## src/rtl/pll_lock_reset_ctrl.sv

```systemverilog
// -----------------------------------------------------------------------------
// pll_lock_reset_ctrl
//
// Generates the design-domain reset from the PLL lock indication. The lock
// signal is synchronized, then qualified: it must stay high for
// LOCK_STABLE_CYCLES consecutive cycles. After that, sys_rst is held for
// another RESET_HOLD_CYCLES before it is released. Any loss of lock sends the
// controller back to WAIT_LOCK. A loss seen while running is also reported
// as a one-cycle pulse and counted in a saturating counter.
//
// Ports
//   clk              system clock (PLL c0 output), rising edge
//   rst              asynchronous active-high reset
//   pll_locked       raw PLL lock status, asynchronous to clk, may glitch
//   clear_count      single-cycle request to zero lock_loss_count
//   sys_rst          active-high design reset: async assert, sync deassert
//   rst_done         high only while the controller is in RUN
//   lock_lost_pulse  one-cycle pulse on each loss of lock while in RUN
//   lock_loss_count  saturating (255) count of lock losses seen in RUN
//   state_o          FSM state: 0 WAIT_LOCK, 1 STABLE, 2 HOLD, 3 RUN
// -----------------------------------------------------------------------------
module pll_lock_reset_ctrl #(
   parameter int SYNC_STAGES        = 2,    // legal range 2..4
   parameter int LOCK_STABLE_CYCLES = 1024, // minimum 1
   parameter int RESET_HOLD_CYCLES  = 16    // minimum 1
) (
   input  logic       clk,
   input  logic       rst,
   input  logic       pll_locked,
   input  logic       clear_count,
   output logic       sys_rst,
   output logic       rst_done,
   output logic       lock_lost_pulse,
   output logic [7:0] lock_loss_count,
   output logic [1:0] state_o
);

   // One counter serves both the STABLE and HOLD phases, so it is sized for
   // the longer of the two.
   localparam int MAX_CYCLES = (LOCK_STABLE_CYCLES > RESET_HOLD_CYCLES) ?
                               LOCK_STABLE_CYCLES : RESET_HOLD_CYCLES;
   localparam int CNT_W      = $clog2(MAX_CYCLES + 1);

   localparam logic [CNT_W-1:0] STABLE_LAST = CNT_W'(LOCK_STABLE_CYCLES - 1);
   localparam logic [CNT_W-1:0] HOLD_LAST   = CNT_W'(RESET_HOLD_CYCLES - 1);

   typedef enum logic [1:0] {
      WAIT_LOCK = 2'd0,
      STABLE    = 2'd1,
      HOLD      = 2'd2,
      RUN       = 2'd3
   } state_t;

   state_t                   state_q;
   logic [CNT_W-1:0]         cnt_q;
   logic [SYNC_STAGES-1:0]   sync_q;
   logic                     locked_s;

   // Synchronizer chain. A new sample enters at bit 0, and the top bit is the
   // only lock value the FSM ever looks at.
   // NOTE: sequential state uses non-blocking assignments only. This way every
   // flop samples the values from before the edge, whatever the statement order.
   always_ff @(posedge clk or posedge rst) begin
      if (rst) begin
         sync_q <= '0;
      end else begin
         sync_q <= {sync_q[SYNC_STAGES-2:0], pll_locked};
      end
   end

   assign locked_s = sync_q[SYNC_STAGES-1];

   // Qualification FSM. Every output is a flop, so sys_rst, rst_done and
   // lock_lost_pulse cannot glitch. The async reset forces the safe values
   // immediately. Because it never passes through RUN, it never registers as
   // a lock loss.
   always_ff @(posedge clk or posedge rst) begin
      if (rst) begin
         state_q         <= WAIT_LOCK;
         cnt_q           <= '0;
         sys_rst         <= 1'b1;
         rst_done        <= 1'b0;
         lock_lost_pulse <= 1'b0;
         lock_loss_count <= 8'd0;
      end else begin
         lock_lost_pulse <= 1'b0;
         if (clear_count) begin
            lock_loss_count <= 8'd0;
         end

         case (state_q)
            WAIT_LOCK: begin
               cnt_q <= '0;
               if (locked_s) begin
                  state_q <= STABLE;
               end
            end

            STABLE: begin
               if (!locked_s) begin
                  state_q <= WAIT_LOCK;
                  cnt_q   <= '0;
               end else if (cnt_q == STABLE_LAST) begin
                  state_q <= HOLD;
                  cnt_q   <= '0;
               end else begin
                  cnt_q <= cnt_q + 1'b1;
               end
            end

            HOLD: begin
               if (!locked_s) begin
                  state_q <= WAIT_LOCK;
                  cnt_q   <= '0;
               end else if (cnt_q == HOLD_LAST) begin
                  state_q  <= RUN;
                  cnt_q    <= '0;
                  sys_rst  <= 1'b0;
                  rst_done <= 1'b1;
               end else begin
                  cnt_q <= cnt_q + 1'b1;
               end
            end

            RUN: begin
               if (!locked_s) begin
                  state_q         <= WAIT_LOCK;
                  sys_rst         <= 1'b1;
                  rst_done        <= 1'b0;
                  lock_lost_pulse <= 1'b1;
                  // A clear in the same cycle wins first, then this loss is
                  // counted on top of it.
                  if (clear_count) begin
                     lock_loss_count <= 8'd1;
                  end else if (lock_loss_count != 8'hFF) begin
                     lock_loss_count <= lock_loss_count + 8'd1;
                  end
               end
            end

            default: begin
               state_q <= WAIT_LOCK;
               cnt_q   <= '0;
            end
         endcase
      end
   end

   assign state_o = state_q;

endmodule
```

## config.mk

```make
export PLATFORM = ihp-sg13g2
export DESIGN_NAME = pll_lock_reset_ctrl
export DESIGN_NICKNAME = d
export VERILOG_FILES = /design/src/rtl/pll_lock_reset_ctrl.sv
export SDC_FILE = /design/constraint.sdc
export NUM_CORES = 1
export LEC_CHECK = 0
export BUFFER_PORTS_ARGS = -buffer_cell sg13g2_buf_2
export CELL_PAD_IN_SITES_DETAIL_PLACEMENT = 0
export CELL_PAD_IN_SITES_GLOBAL_PLACEMENT = 2
export CORE_UTILIZATION = 42
export CTS_CLUSTER_DIAMETER = 30
export DETAILED_ROUTE_END_ITERATION = 7
export PLACE_DENSITY_LB_ADDON = 0.05
export SYNTH_ARGS = -nofsm -noshare
export SYNTH_HDL_FRONTEND = slang
export SYNTH_SLANG_ARGS = --single-unit
export TNS_END_PERCENT = 5
```

## constraint.sdc

```tcl
create_clock -name clk -period 3.6 [get_ports clk]
set_clock_uncertainty 0.2 [all_clocks]
set_input_delay 0.36 -clock clk [delete_from_list [all_inputs] [get_ports clk]]
set_output_delay 0.36 -clock clk [all_outputs]
set_load 0.05 [all_outputs]
```

==> flow_summary.json, run 1 <==
{
  "status": "completed",
  "drv_fanout": 0,
  "area_delta_synth_final_pct": 7.32,
  "clk_path_buf_depth": 2,
  "power.leakage_nw": 204,
  "netlist.area_leader.share": 0.471,
  "initial_core_util": 0.448,
  "ys_types": 29,
  "path_max_fanout": 7,
  "synth_ff_type": "dfrbpq_1",
  "io_buffers": 16,
  "synth_top_cell_by_area": "dfrbpq_1",
  "synthXorXnorAreaFrac": 0.0269,
  "cp.arrival_ps": 1330,
  "netlist_area_um2": 2700,
  "vias": 1242,
  "synth_warnings": 1,
  "tightest_slew_ps": 300,
  "cts_tree": "done",
  "diodes": 0,
  "cts-buffers-inserted": 5,
  "grt_pass1_wl_um": 8010,
  "grt_pass1_vias": 1346,
  "fmax_ghz": 0.690,
  "die_h_um": 115,
  "avgSynthCellArea_um2": 16.0,
  "post_cts_resize_count": 0,
  "globalplace.congestion": 0.472,
  "num_rows": 20,
  "period_share": 0.403,
  "setup_tns_ps": 0,
  "grt-ovfl-total": 0,
  "nets": 202,
  "die_area_um2": 13300,
  "crit_type": "reg2reg",
  "fillers": 368,
  "setup_viol": 0,
  "hold_violations": 0,
  "placed_area_um2": 2800,
  "ctsHoldBuffers": 1,
  "ioPinCount": 17,
  "drt_pass1_iterations": 4,
  "muxShareOfSynthArea": 0.0336,
  "relSlewSlack": 0.880,
  "antenna_found_initial": 0,
  "nWellTaps": 0,
  "start_kind": "flip-flop",
  "grt_use_total": 0.0521,
  "viasPerCell": 6.27,
  "slew_violations": 0,
  "rsz0062_at_grt": "false",
  "htreeDepth": 2,
  "syn-num-nets": 173,
  "post_cts.repair.setup_buffers": 0,
  "ys_ff_latch": 26,
  "drtIter0Drc": 72,
  "synthCells": 169,
  "fin_crit_ps": 1450,
  "fp.coreArea_um2": 6020,
  "critPathCaptureType": "flip-flop",
  "hp-class": "in2reg",
  "clk_pin_slew_worst_paths_ps": 50,
  "critPathRequiredTime_ps": 3480,
  "grt_max_degree": 9,
  "synth.area.top_cells": "dfrbpq_1 (47%), o21ai_1 (5.0%), nor3_1 (4.7%)",
  "clock-root-buffer": "buf_4",
  "stdcell_area_um2": 2900,
  "synth_simple_gate_area_frac": 0.269,
  "dp.final_hpwl_um": 3560,
  "synth-seq-area-share": 0.471,
  "synth-compound-area-share": 0.114,
  "clock_sinks": 26,
  "die_w_um": 115,
  "routed_wl_um": 4670,
  "drc": 0,
  "clkLatencyLatePin_ps": 200,
  "wl_per_cell_um": 23.6,
  "irDropWorstVdd_mv": 1.12,
  "powerDensity_nw_per_um2": 182,
  "drive_above_1_share": 0.116,
  "max_cap_viol_count": 0,
  "synth_comb_area_leader": "simple AND/OR/NAND/NOR gates",
  "antenna_left": 0
}
final cells by class:
cell class	count	area (µm²)	area share
Sequential cell	26	1270	0.439
Multi-Input combinational cell	119	1200	0.414
Timing Repair Buffer	30	256	0.0882
Inverter	16	87.1	0.0300
Clock buffer	5	72.6	0.0250
Clock inverter	2	10.9	0.00375
per-layer routing:
layer   share of wire  track usage  wire [µm]  up-vias
Metal1              -            -          -      671
Metal2           0.51        0.122       2370      567
Metal3           0.49       0.0901       2280        4
Metal4         0.0028            0         13        0
Metal5              0            0          0        -
report_power, final:
| group | switching (mW) | internal, mW | total, mW |
|---|---|---|---|
| sequential | 0.00122 | 0.390 | 0.392 |
| combinational | 0.0135 | 0.00598 | 0.0195 |
| clock | 0.0635 | 0.0531 | 0.117 |
state kept, by name (all words and copies together), names as in the netlist:
signal	count
cnt_q	11
lock_loss_count	8
lock_lost_pulse	1
rst_done	1
state_o	2
sync_q	2
sys_rst	1
layout by cell type, fill, tap and decap left out, drive strengths merged, types with 5 or more instances in the layout:
master,netlist,routed
nor3,14,14
nor2,10,10
nand3,11,11
o21ai,15,15
mux2,5,5
a21oi,12,12
inv,16,18
dfrbpq,26,26
buf,8,34
nand2,14,14
logic make-up after synthesis:
| group | count (synthesis) |
|---|---|
| buf+inv | 24 |
| mux | 5 |
| compound gates | 32 |
| xor+xnor | 5 |
| flops | 26 |
| simple gates | 77 |
worst max-delay path, stage by stage (launching register included):
cell	delay, ps
dfrbpq_1	220
buf_1	170
nand4_1	220
nor4_2	210
mux2_1	210
a21o_1	100
cell usage after synthesis (all sizes together) (5+ instances only):
| library cell | count |
|---|---|
| dfrbpq | 26 |
| nor3 | 14 |
| mux2 | 5 |
| buf | 8 |
| nor2 | 10 |
| nand2 | 14 |
| nand3 | 11 |
| o21ai | 15 |
| a21oi | 12 |
| inv | 16 |
stage by stage:
step	util	setup WS [ps]	hold slack [ps]	total power, mW	instances
after floorplan	-	2250	-16.4	0.412	169
after global placement	0.465	2170	-13.7	0.416	190
after detailed placement	0.465	2170	-15.8	0.416	190
after CTS	0.481	2140	44.2	0.532	198
after global routing	0.481	2050	32.9	0.547	198
final	0.481	2150	52.3	0.528	198
path summary, 6_finish.rpt:
path	startpoint	to	slack (ps)	depth (start not counted)
worst min register to register	lock_loss_count[7]	lock_loss_count[7]	100	2
worst min-delay path	pll_locked	sync_q[0]	50	1
worst max register to register	cnt_q[0]	cnt_q[10]	2150	5
worst max-delay path	cnt_q[0]	cnt_q[10]	2150	5
max in group asynchronous	rst	cnt_q[9]	2390	4
min in group asynchronous	rst	lock_loss_count[3]	250	2
(Power assumes the default switching activity.)
==> inputs of run 2 (changes only) <==
--- a/config.mk
+++ b/config.mk
@@ -8,7 +8,7 @@
 export BUFFER_PORTS_ARGS = -buffer_cell sg13g2_buf_2
 export CELL_PAD_IN_SITES_DETAIL_PLACEMENT = 0
 export CELL_PAD_IN_SITES_GLOBAL_PLACEMENT = 2
-export CORE_UTILIZATION = 42
+export CORE_UTILIZATION = 35
 export CTS_CLUSTER_DIAMETER = 30
 export DETAILED_ROUTE_END_ITERATION = 7
 export PLACE_DENSITY_LB_ADDON = 0.05
==> constraint.sdc (replaced) <==
create_clock -name clk -period 1.2 [get_ports clk]
set_clock_uncertainty 0.2 [all_clocks]
set_input_delay 0.12 -clock clk [delete_from_list [all_inputs] [get_ports clk]]
set_output_delay 0.12 -clock clk [all_outputs]
set_load 0.05 [all_outputs]
==> run 2 against run 1 <==
Flip-flop and latch count is the same. Critical endpoint unchanged. Routed wire length rose by 12%. Final cell count is 15% higher. Power rose to 3.0 times the previous value. Register-to-register slack worse by 2100 ps. Hold slack worse by 27 ps. Sequential share of layout area fell by 3.5 points. Count of clock-buffer cells in the layout increased by 1. Global-route usage decreased by 0.41 points. Maximum frequency increased by 23%. Combinational power grew to 3.4 times the previous value. Via count grew 6.0%.
==> flow_summary.json, run 2 (same netlist as run 1, synthesis figures left out) <==
{
  "placed_cells": 214,
  "crit_type": "reg2reg",
  "hp-class": "in2reg",
  "critPathLaunch": "cnt_q[6]",
  "tightest_slew_ps": 252,
  "num_rows": 22,
  "drv_fanout": 0,
  "clkLatencyLatePin_ps": 200,
  "antenna_found_initial": 0,
  "grt_pass1_vias": 1395,
  "fmax_ghz": 0.848,
  "min_from": "clear_count",
  "globalplace.congestion": 0.473,
  "top_register": "cnt_q",
  "grt_max_degree": 9,
  "relSlewSlack": 0.900,
  "wl_per_cell_um": 23.1,
  "nWellTaps": 0,
  "clk_pin_slew_worst_paths_ps": 50,
  "largest_reg_flops": 11,
  "layout_common_cells": "buf_1 (33), buf_2 (23), inv_1 (18), o21ai_1 (15), nand2_1 (14)",
  "finalPower_mw": 1.60,
  "antenna_left": 0,
  "hold_path_depth": 4,
  "worstReg2RegStart": "cnt_q[6]",
  "diodes": 0,
  "die_h_um": 123,
  "reg2reg_depth": 4,
  "start_kind": "flip-flop",
  "irDropWorstVdd_mv": 4.90,
  "final_common_cell": "buf_1",
  "drt_pass1_iterations": 4,
  "r2r_slack_ps": 20,
  "seqCellArea_um2": 1300,
  "critPathCaptureType": "flip-flop",
  "critPathRequiredTime_ps": 1080,
  "top_regs": "cnt_q (11), lock_loss_count (8)",
  "max_cap_viol_count": 0,
  "viasPerCell": 5.80,
  "clk_path_buf_depth": 2,
  "htreeDepth": 2,
  "hold_violations": 0,
  "setup_viol": 0,
  "die_w_um": 123,
  "drc": 0,
  "period_share": 0.983,
  "dp.final_hpwl_um": 4090,
  "fp.coreArea_um2": 7260,
  "multiInputGateArea_um2": 1240,
  "placed_area_um2": 3000,
  "nets": 230,
  "slew_violations": 0,
  "grt_pass1_wl_um": 8250,
  "status": "completed",
  "stdcell_area_um2": 3210,
  "clock_sinks": 26,
  "grt-ovfl-total": 0,
  "r2r-end": "cnt_q[10]",
  "fillers": 471,
  "cp.arrival_ps": 1060,
  "fin_cells": 227,
  "cts-buffers-inserted": 5,
  "holdWs_ps": 25.0,
  "grt_use_total": 0.0480,
  "die_area_um2": 15100,
  "setup_tns_ps": 0,
  "io_buffers": 16,
  "initial_core_util": 0.372,
  "path_max_fanout": 3,
  "fin_ws_ps": 20.2,
  "drtIter0Drc": 45,
  "powerDensity_nw_per_um2": 500,
  "min_to": "lock_loss_count[0]",
  "routed_wl_um": 5250,
  "ioPinCount": 17,
  "fin_util": 0.442,
  "clock-root-buffer": "buf_4",
  "area_delta_synth_final_pct": 18.7,
  "power.leakage_nw": 264,
  "rsz0062_at_grt": "true",
  "vias": 1317,
  "dp_slack_ps": 6.47,
  "fin_crit_ps": 1180,
  "drive_above_1_share": 0.216,
  "cts_tree": "done"
}
-- run 2: cell count changes in the layout (fill, tap and decap cells not counted) --
cell / before / now
buf_1: 13 / 33
dfrbpq_1: 26 / 13
dfrbpq_2: 0 / 13
buf_2: 16 / 23
nor3_1: 14 / 10
nor3_2: 0 / 4
dlygate4sd3_1: 1 / 3
nor2_1: 10 / 9
nor2_2: 0 / 1
nor4_1: 3 / 2
nor4_2: 1 / 2
-- run 2: routing by layer --
layer   track usage  up-vias  routed length [µm]
Metal1            -      726                   -
Metal5            0        -                   0
Metal2        0.111      580                2760
Metal3       0.0827       11                2400
Metal4      0.00154        0                  82
-- run 2: power by group --
part           internal [mW]  switching, mW
Combinational         0.0252         0.0420
Sequential              1.17        0.00478
Clock                  0.169          0.189
Total                   1.37          0.236
-- run 2: critical path, cell delays in order (launching register included) --
cell	delay, ps
dfrbpq_2	210
nand4_1	170
nor4_2	180
mux2_1	200
a21o_1	100
-- run 2: worst max-delay path by stage --
| stage | to | slack, ps |
|---|---|---|
| detailed placement | sys_rst | 6 |
| finish | cnt_q[10] | 20 |
| floorplan | cnt_q[10] | -20 |
| CTS | cnt_q[10] | -0.6 |
| global placement | sys_rst | -8 |
| global route | cnt_q[10] | -40 |
-- run 2: final cells by class --
type / instances / share of cell area
clock buffers: 6 / 0.0249
clock inverters: 2 / 0.00339
inverters: 16 / 0.0271
multi-input cells: 119 / 0.387
flip-flops and latches: 26 / 0.404
repair buffers: 58 / 0.153
-- run 2: repair_timing --
action | CTS | global route
gates resized for setup | 3 | 13
setup buffers | 1 | 1
pin swaps | 2 | 4
hold buffers | 3 | 0
hold endpoints to repair | 3 | 0
endpoints found under the setup margin | 5 | 14
==> inputs of run 3 (changes only) <==
--- a/config.mk
+++ b/config.mk
@@ -8,8 +8,9 @@
 export BUFFER_PORTS_ARGS = -buffer_cell sg13g2_buf_2
 export CELL_PAD_IN_SITES_DETAIL_PLACEMENT = 0
 export CELL_PAD_IN_SITES_GLOBAL_PLACEMENT = 2
-export CORE_UTILIZATION = 35
+export CORE_UTILIZATION = 42
 export CTS_CLUSTER_DIAMETER = 30
+export CTS_CLUSTER_SIZE = 5
 export DETAILED_ROUTE_END_ITERATION = 7
 export PLACE_DENSITY_LB_ADDON = 0.05
 export SYNTH_ARGS = -nofsm -noshare
==> constraint.sdc (replaced) <==
create_clock -name clk -period 1.48 [get_ports clk]
set_clock_uncertainty 0.2 [all_clocks]
set_input_delay 0.148 -clock clk [delete_from_list [all_inputs] [get_ports clk]]
set_output_delay 0.148 -clock clk [all_outputs]
set_load 0.05 [all_outputs]
==> run 3 against run 2 <==
Final cell count is 11% lower. First-iteration DRC count is 56% higher. Count of clock-buffer cells in the layout is 1 lower. Sequential power is 19% lower. Register-to-register slack better by 120 ps. Core utilization is 4.6 points higher. Global-route usage is 0.36 points higher. Power is 20% lower. Sequential share of layout area is 2.9 points higher. Design area is 8.4% lower. Critical path depth is 1 higher. Hold slack worse by 20 ps.
==> flow_summary.json, run 3 (same netlist as run 1, synthesis figures left out) <==
{
  "clk_path_buf_depth": 2,
  "grt_pass1_vias": 1307,
  "power.share.clock": 0.224,
  "ioPinCount": 17,
  "setup_viol": 0,
  "grt_max_degree": 9,
  "top_regs": "cnt_q (11), lock_loss_count (8)",
  "critPathRequiredTime_ps": 1350,
  "wl_per_cell_um": 23.2,
  "num_rows": 20,
  "p_switching_mw": 0.195,
  "drive_above_1_share": 0.119,
  "sw_frac_of_total": 0.151,
  "period_share": 0.906,
  "comb_power_share": 0.036,
  "vias": 1247,
  "fp.coreArea_um2": 6020,
  "hp-class": "reg2reg",
  "fin_crit_ps": 1340,
  "rsz0062_at_grt": "false",
  "cp.arrival_ps": 1210,
  "p_seq_frac": 0.740,
  "die_w_um": 115,
  "clk_pin_slew_worst_paths_ps": 60,
  "htreeDepth": 2,
  "holdWs_ps": 5.21,
  "grt-ovfl-total": 0,
  "tightest_slew_ps": 253,
  "status": "completed",
  "dp_slack_ps": 175,
  "layout_common_cells": "dfrbpq_1 (26), inv_1 (18), buf_2 (17), o21ai_1 (15), buf_1 (15)",
  "start_kind": "flip-flop",
  "dp.final_hpwl_um": 3560,
  "power.leakage_nw": 204,
  "largest_reg_flops": 11,
  "nWellTaps": 0,
  "grt_use_total": 0.0517,
  "drc": 0,
  "post_cts.repair.setup_buffers": 0,
  "initial_core_util": 0.448,
  "clkLatencyLatePin_ps": 200,
  "critPathCaptureType": "flip-flop",
  "fin_util": 0.488,
  "clock-root-buffer": "buf_4",
  "cts_tree": "done",
  "drt_pass1_iterations": 4,
  "slew_violations": 0,
  "antenna_found_initial": 0,
  "irDropWorstVdd_mv": 3.63,
  "antenna_left": 0,
  "power.internal_mw": 1.09,
  "cts-buffers-inserted": 5,
  "crit_type": "reg2reg",
  "io_buffers": 16,
  "diodes": 0,
  "drv_fanout": 0,
  "fmax_ghz": 0.746,
  "globalplace.congestion": 0.471,
  "clock_sinks": 26,
  "top_register": "cnt_q",
  "nets": 206,
  "fin_ws_ps": 140,
  "setup_tns_ps": 0,
  "drtIter0Drc": 70,
  "max_cap_viol_count": 0,
  "area_delta_synth_final_pct": 8.80,
  "relSlewSlack": 0.899,
  "final_common_cell": "dfrbpq_1",
  "powerDensity_nw_per_um2": 439,
  "path_max_fanout": 6,
  "die_area_um2": 13300,
  "die_h_um": 115,
  "routed_wl_um": 4700,
  "viasPerCell": 6.17,
  "grt_pass1_wl_um": 7800,
  "hold_violations": 0
}
[run 3: area by class of cell]
type | count | area [µm²]
fill | 362 | 3080
multi-input combinational | 119 | 1200
clock buffer | 5 | 72.6
timing repair buffer | 34 | 296
clock inverter | 2 | 10.9
inverter | 16 | 87.1
sequential | 26 | 1270
[run 3: power by group through the flow]
stage	clock (mW)	combinational [mW]	sequential [mW]
finish	0.289	0.0470	0.954
detailed placement	0	0.0440	0.968
CTS	0.297	0.0475	0.954
global placement	0	0.0439	0.967
floorplan	0	0.0330	0.969
global route	0.320	0.0534	0.953
[run 3: critical path, cell delays in order (launching register included)]
cell	delay [ps]
dfrbpq_1	250
buf_1	150
nand4_1	150
nor3_1	210
mux2_1	210
o21ai_1	40
[run 3: worst paths after layout]
path,from,endpoint,slack [ps],cells past startpoint
worst max register to register,cnt_q[0],cnt_q[7],140,5
worst min-delay path,sync_q[0],sync_q[1],5,0
worst max-delay path,cnt_q[0],cnt_q[7],140,5
worst min register to register,sync_q[0],sync_q[1],5,0
min in group asynchronous,rst,sys_rst,100,2
max in group asynchronous,rst,lock_loss_count[0],690,3
[run 3: repair_timing]
action	in CTS	in global routing
endpoints found under the hold margin	8	0
gates resized for setup	0	0
endpoints found under the setup margin	0	0
hold buffers	2	0
[run 3: through the flow]
step                      std cells  instance area [µm²]  power (mW)
after global routing            202                 2940        1.33
after global placement          193                 2820        1.01
after detailed placement        193                 2820        1.01
after floorplan                 169                 2700        1.00
final                           202                 2940        1.29
after CTS                       202                 2940        1.30
[run 3: metal layers]
metal / up-vias / GRT usage / wire length (µm)
Metal3: 19 / 0.0865 / 2230
Metal1: 679 / - / -
Metal4: 0 / 0 / 86
Metal2: 549 / 0.125 / 2380
Metal5: - / 0 / 0
